--- config.mk ---
export PLATFORM = ihp-sg13g2
export DESIGN_NAME = mem_access_ctrl
export DESIGN_NICKNAME = d
export VERILOG_FILES = /design/src/rtl/mem_defs.sv /design/src/rtl/mem_load_align.sv /design/src/rtl/mem_access_ctrl.sv
export SDC_FILE = /design/constraint.sdc
export NUM_CORES = 1
export LEC_CHECK = 0
export ABC_AREA = 1
export BUFFER_PORTS_ARGS = -buffer_cell sg13g2_buf_2
export CORE_ASPECT_RATIO = 0.7
export CORE_UTILIZATION = 56
export DETAILED_ROUTE_END_ITERATION = 6
export GPL_TIMING_DRIVEN = 0
export PLACE_DENSITY = 0.93
export SYNTH_ARGS = -nofsm -noshare
export SYNTH_HDL_FRONTEND = slang
export SYNTH_SLANG_ARGS = --single-unit
--- constraint.sdc ---
create_clock -name clk -period 2.7 [get_ports clk]
set_input_delay 0.405 -clock clk [delete_from_list [all_inputs] [get_ports clk]]
set_output_delay 0.405 -clock clk [all_outputs]
set_load 0.01 [all_outputs]
--- src/rtl/mem_defs.sv ---
// Shared definitions for the memory-stage controller: access codes, states,
// byte-enable patterns and the request legality check.
package mem_defs;

    localparam int unsigned DW = 32;

    localparam logic [2:0] OP_LB  = 3'b000;
    localparam logic [2:0] OP_LH  = 3'b001;
    localparam logic [2:0] OP_LW  = 3'b010;
    localparam logic [2:0] OP_LBU = 3'b100;
    localparam logic [2:0] OP_LHU = 3'b101;

    localparam logic [1:0] SZ_BYTE = 2'b00;
    localparam logic [1:0] SZ_HALF = 2'b01;
    localparam logic [1:0] SZ_WORD = 2'b10;

    localparam logic [3:0] BE_NONE    = 4'b0000;
    localparam logic [3:0] BE_BYTE0   = 4'b0001;
    localparam logic [3:0] BE_LO_HALF = 4'b0011;
    localparam logic [3:0] BE_HI_HALF = 4'b1100;
    localparam logic [3:0] BE_ALL     = 4'b1111;

    typedef enum logic [1:0] {
        ST_IDLE = 2'd0,
        ST_WAIT = 2'd1,
        ST_DONE = 2'd2
    } state_e;

    // Stores ignore op[2], so 110/111 only fail as loads; 111 also fails via size 11.
    function automatic logic op_legal(input logic is_load, input logic [2:0] op,
                                      input logic [1:0] lane);
        logic ok;
        ok = 1'b1;
        if (op[1:0] == 2'b11)                 ok = 1'b0;
        if (is_load && op[2] && op[1])        ok = 1'b0;
        if (op[1:0] == SZ_HALF && lane[0])    ok = 1'b0;
        if (op[1:0] == SZ_WORD && lane != 2'b00) ok = 1'b0;
        return ok;
    endfunction

endpackage

--- src/rtl/mem_load_align.sv ---
// Selects the addressed byte/halfword lane of a read word and sign- or
// zero-extends it to 32 bits.
module mem_load_align
    import mem_defs::*;
(
    input  logic [DW-1:0] rdata,
    input  logic [2:0]    op,
    input  logic [1:0]    lane,
    output logic [DW-1:0] data
);

    logic [7:0]  byte_sel;
    logic [15:0] half_sel;

    always_comb begin
        byte_sel = rdata[{lane, 3'b000} +: 8];
        half_sel = lane[1] ? rdata[31:16] : rdata[15:0];
        case (op)
            OP_LB:   data = {{24{byte_sel[7]}}, byte_sel};
            OP_LBU:  data = {24'h000000, byte_sel};
            OP_LH:   data = {{16{half_sel[15]}}, half_sel};
            OP_LHU:  data = {16'h0000, half_sel};
            default: data = rdata;
        endcase
    end

endmodule

--- src/rtl/mem_access_ctrl.sv ---
// Memory-stage controller: turns EX/MEM loads/stores into req/ack transactions,
// stalls the pipeline while outstanding and delivers aligned load data.
module mem_access_ctrl
    import mem_defs::*;
#(
    parameter int unsigned TIMEOUT = 16,
    parameter int unsigned TW      = 5
) (
    input  logic          clk,
    input  logic          rst,
    input  logic          MemRead,
    input  logic          MemWrite,
    input  logic [2:0]    MemOp,
    input  logic [DW-1:0] Addr,
    input  logic [DW-1:0] WriteData,
    output logic          Stall,
    output logic [DW-1:0] LoadData,
    output logic          Done,
    output logic          AddrErr,
    output logic          BusErr,
    output logic          MemReq,
    output logic          MemWe,
    output logic [DW-1:0] MemAddr,
    output logic [3:0]    MemBE,
    output logic [DW-1:0] MemWData,
    input  logic [DW-1:0] MemRData,
    input  logic          MemAck
);

    localparam logic [TW-1:0] CNT_LAST = TW'(TIMEOUT - 1);

    state_e        state;
    logic [2:0]    op_q;
    logic [1:0]    lane_q;
    logic          is_load_q;
    logic [TW-1:0] cnt;

    logic          req_c;
    logic          legal_c;
    logic [2:0]    op_c;
    logic [3:0]    be_c;
    logic [DW-1:0] wdata_c;
    logic [DW-1:0] align_data;

    mem_load_align u_align (
        .rdata (MemRData),
        .op    (op_q),
        .lane  (lane_q),
        .data  (align_data)
    );

    // Request decode; a simultaneous read and write is treated as a load.
    always_comb begin
        req_c   = MemRead | MemWrite;
        op_c    = MemRead ? MemOp : {1'b0, MemOp[1:0]};
        legal_c = op_legal(MemRead, MemOp, Addr[1:0]);
        be_c    = BE_ALL;
        wdata_c = WriteData;
        if (!MemRead) begin
            case (op_c[1:0])
                SZ_BYTE: begin
                    be_c    = BE_BYTE0 << Addr[1:0];
                    wdata_c = {4{WriteData[7:0]}};
                end
                SZ_HALF: begin
                    be_c    = Addr[1] ? BE_HI_HALF : BE_LO_HALF;
                    wdata_c = {2{WriteData[15:0]}};
                end
                default: ;
            endcase
        end
        Stall = (state == ST_WAIT) || (state == ST_IDLE && req_c && legal_c);
    end

    always_ff @(posedge clk) begin
        if (rst) begin
            state     <= ST_IDLE;
            MemReq    <= 1'b0;
            MemWe     <= 1'b0;
            MemBE     <= BE_NONE;
            MemAddr   <= '0;
            MemWData  <= '0;
            Done      <= 1'b0;
            AddrErr   <= 1'b0;
            BusErr    <= 1'b0;
            LoadData  <= '0;
            op_q      <= 3'b000;
            lane_q    <= 2'b00;
            is_load_q <= 1'b0;
            cnt       <= '0;
        end else begin
            Done    <= 1'b0;
            AddrErr <= 1'b0;
            BusErr  <= 1'b0;
            case (state)
                ST_IDLE: begin
                    if (req_c && legal_c) begin
                        state     <= ST_WAIT;
                        MemReq    <= 1'b1;
                        MemWe     <= ~MemRead;
                        MemAddr   <= {Addr[31:2], 2'b00};
                        MemBE     <= be_c;
                        MemWData  <= wdata_c;
                        op_q      <= op_c;
                        lane_q    <= Addr[1:0];
                        is_load_q <= MemRead;
                        cnt       <= '0;
                    end else if (req_c) begin
                        AddrErr <= 1'b1;
                    end
                end
                ST_WAIT: begin
                    if (MemAck) begin
                        MemReq <= 1'b0;
                        Done   <= 1'b1;
                        state  <= ST_DONE;
                        if (is_load_q) LoadData <= align_data;
                    end else if (TIMEOUT != 0 && cnt == CNT_LAST) begin
                        MemReq <= 1'b0;
                        BusErr <= 1'b1;
                        state  <= ST_IDLE;
                        cnt    <= '0;
                    end else begin
                        cnt <= cnt + TW'(1);
                    end
                end
                ST_DONE: state <= ST_IDLE;
                default: state <= ST_IDLE;
            endcase
        end
    end

endmodule
==> Implementation_results.wiki <==
{| class="wikitable"
! Metric !! Value
|-
| Smallest hold slack || 0.223 ns
|-
| Global placer's final weighted congestion || 0.573
|-
| Crit Path Class || in2reg
|-
| Proportion of power drawn by flip-flops and latches || 0.454
|-
| Count of buffers added by post-CTS timing repair for setup || 0
|-
| Count of clock tree sinks || 116
|-
| Mean Syn Cell Area || 15.7 µm²
|-
| Num CTS Buffers || 49
|-
| Slew at the pin closest to its max-slew limit || 0.364 ns
|-
| Max cap viols || 0
|-
| Startpoint of the tightest hold check path || rst
|-
| Routed vias/inst || 5.52
|-
| Cell-internal power || 4.44 mW
|-
| Switching Fraction || 0.192
|-
| Wire length reported by the detailed router || 29,800 µm
|-
| Main synth FF type || sg13g2_dfrbpq_1
|-
| Part of the total power dissipated in combinational logic || 0.096
|-
| Post-synthesis sequential area ratio || 0.534
|-
| Critical Path RT || 2.92 ns
|-
| Starting DRC count in detailed routing || 406
|-
| Largest net degree at the start of global routing || 17
|-
| Proportion of netlist area held by the largest area contributor || 0.534
|-
| Cells taking the most area after synthesis || sg13g2_dfrbpq_1 (53%), sg13g2_a21oi_1 (11%), sg13g2_o21ai_1 (9.1%)
|-
| Static Leak || 338 nW
|-
| Initial antenna violation count || 0
|-
| Most common cell after layout, fill and taps aside || sg13g2_buf_2
|-
| Final-layout setup total negative slack || 0 ns
|-
| Wire length of the first global-routing pass || 44,400 µm
|-
| Synthesis Warnings || 1
|-
| Startpoint of the worst register-to-register path || op_q[1]
|-
| Via count of the first global-routing pass || 6,229
|-
| Die span in y || 150 µm
|-
| Kind of start point of the critical path || input pin
|-
| Simple-gate share of the synthesized area || 0.134
|-
| Maximum clock frequency || 0.542 GHz
|-
| Number of buffers on the longest clock path || 3
|-
| Power per cell area || 359 mW/mm²
|-
| Average wire per cell in the routed design || 26.8 µm
|-
| Largest area contributor in the synthesized netlist || sg13g2_dfrbpq_1
|-
| Clock network fraction of total power || 0.449
|-
| Proportion of layout cells with a drive suffix above 1 || 0.275
|-
| Residual DRC count || 0
|-
| Die extent in x || 200 µm
|-
| Status || complete, but fails checks
|-
| Starting utilization of the core area || 0.572
|-
| First-pass detailed-route iteration total || 4
|-
| H-tree lvl count || 5
|-
| Relative slew slack || 0.855
|-
| Layout fillers || 716
|-
| Part of the cycle the worst path needs || 0.683
|-
| Switching power total || 1.05 mW
|-
| Final setup fails || 0
|-
| Later-pin clock latency in the skew report || 0.36 ns
|-
| Tap Cells || 0
|-
| Main combinational cell family by area after synthesis || compound AO/OA/AOI/OAI gates
|-
| Remaining antenna violation count || 0
|-
| Overall die area || 0.0300 mm²
|-
| Number of buffers inserted for hold repair after clock tree synthesis || 0
|-
| Worst-path fanout max || 8
|-
| Clock tree root driver cell || sg13g2_buf_8
|-
| Placeable core region || 0.0186 mm²
|-
| Count of standard-cell rows || 30
|-
| Gr usage total || 0.132
|-
| Most frequent cells in the layout || sg13g2_buf_2 (215), sg13g2_a21oi_1 (124), sg13g2_dfrbpq_1 (116), sg13g2_tiehi (116), sg13g2_nand2_1 (111)
|-
| Overflow left after global routing || 0
|-
| Worst hold path type || in2reg
|-
| Fraction of the mapped netlist area in compound gates || 0.231
|-
| CTS tree || built
|-
| Input/output buffers || 206
|-
| Critical path capture point type || register
|-
| Hold Vio Cnt, Final || 0
|-
| Final Skew || 0.00635 ns
|-
| Synthesized netlist cell count || 680
|-
| Pins over their fanout limit || 1
|-
| Post-synthesis register bit count || 116
|-
| Worst setup startpoint || MemOp[1]
|-
| Net count of the finished layout || 1,207
|-
| Area share of xor/xnor cells in the synthesized design || 0
|-
| Count of inserted antenna diode cells || 0
|-
| Synthesized area || 0.0106 mm²
|-
| RSZ-0062 raised after global routing || no
|-
| Reg clk slew, reported paths || 0.02 ns
|-
| Max IR drop VDD || 5780 µV
|-
| Final-report max-slew violation count || 0
|-
| Placed wire-length estimate || 23,300 µm
|-
| Post-synthesis to final-layout area growth || 43.6%
|-
| Violated checks || max-fanout violations
|-
| Number of vias in the routed layout || 6,141
|-
| Data arrival time of the critical path || 2.07 ns
|-
| Number of distinct standard cells referenced by the synthesized netlist || 28
|-
| IO Count || 210
|-
| Fin crit period || 1.84 ns
|-
| Share of synthesized area spent on multiplexers || 0
|-
| Resized cells post-CTS || 0
|}
power groups by stage:
stage          Sequential (mW)  Clock, mW  Combinational, mW
6_report                  2.50       2.47              0.529
5_1_grt                   2.50       2.58              0.580
4_1_cts                   2.50       2.47              0.521
3_5_place_dp              2.51          0              0.515
3_3_place_gp              2.51          0              0.475
2_1_floorplan             2.52          0              0.258
worst max-delay path, stage by stage:
cell	delay [ns]
sg13g2_buf_2	0.09
sg13g2_nand2b_1	0.10
sg13g2_buf_4	0.09
sg13g2_buf_1	0.15
sg13g2_nor2_1	0.10
sg13g2_nor2_2	0.05
sg13g2_nand3_1	0.06
sg13g2_buf_4	0.11
sg13g2_buf_8	0.08
sg13g2_buf_1	0.26
sg13g2_buf_4	0.19
sg13g2_buf_1	0.19
sg13g2_nand2_1	0.10
sg13g2_a21oi_1	0.10
metal layers:
| layer | vias to the layer above | GRT usage | wire, µm |
|---|---|---|---|
| Metal4 | 10 | 0.00319 | 1380 |
| Metal5 | - | 0 | 78 |
| Metal3 | 261 | 0.221 | 13800 |
| Metal1 | 3105 | - | - |
| Metal2 | 2765 | 0.314 | 14500 |
cell usage after synthesis (2+ instances only):
master,count
sg13g2_nor2_1,23
sg13g2_nor2_2,5
sg13g2_buf_2,9
sg13g2_dfrbpq_1,116
sg13g2_a21oi_1,124
sg13g2_a221oi_1,11
sg13g2_buf_1,21
sg13g2_nand2_1,111
sg13g2_a21oi_2,10
sg13g2_a22oi_1,5
sg13g2_nand2_2,4
sg13g2_nand2b_1,9
sg13g2_buf_8,12
sg13g2_buf_4,6
sg13g2_o21ai_1,107
sg13g2_nor2b_1,9
sg13g2_nor3_1,4
sg13g2_nand3_1,10
sg13g2_inv_2,2
sg13g2_inv_1,74
sequential cells by signal, summed over array words and instances (netlist names):
name,flops
LoadData,32
MemWData,32
MemAddr,30
cnt,5
MemBE,4
op_q,3
lane_q,2
state,2
AddrErr,1
BusErr,1
Done,1
MemReq,1
MemWe,1
is_load_q,1
logic make-up (layout without fill, tap and decap cells):
kind of cell,after synthesis,after routing
flops,116,116
simple gates,180,180
compound gates,257,257
buf+inv,125,442
other cells,2,118
cell type report:
type                       instances  area (µm²)  area share
sequential                       116        5680       0.372
timing repair buffer             256        2230       0.146
buffer                            49         650      0.0425
clock inverter                    12        65.3     0.00427
tie                              118         856      0.0560
multi-input combinational        437        3880       0.254
clock buffer                      49        1500      0.0984
inverter                          76         417      0.0273
metrics by stage:
step / std cells / util / power (mW) / cell area (µm²) / setup slack [ns]
2_1_floorplan: 796 / - / 2.78 / 11500 / 1.41
3_3_place_gp: 1002 / 0.717 / 2.98 / 13400 / 1.11
3_5_place_dp: 1052 / 0.737 / 3.03 / 13700 / 0.504
4_1_cts: 1113 / 0.821 / 5.49 / 15300 / 0.870
5_1_grt: 1113 / 0.821 / 5.66 / 15300 / 0.743
6_report: 1113 / 0.821 / 5.49 / 15300 / 0.856
path summary, 6_finish.rpt:
path	to	slack (ns)	cells past startpoint
worst max-delay path	MemWData[7]	0.86	14
worst min-delay path	cnt[1]	0.22	2
worst max register to register	LoadData[16]	0.97	10
worst min register to register	MemAddr[24]	0.29	2
Note: power is estimated with default switching activity, not from simulation.
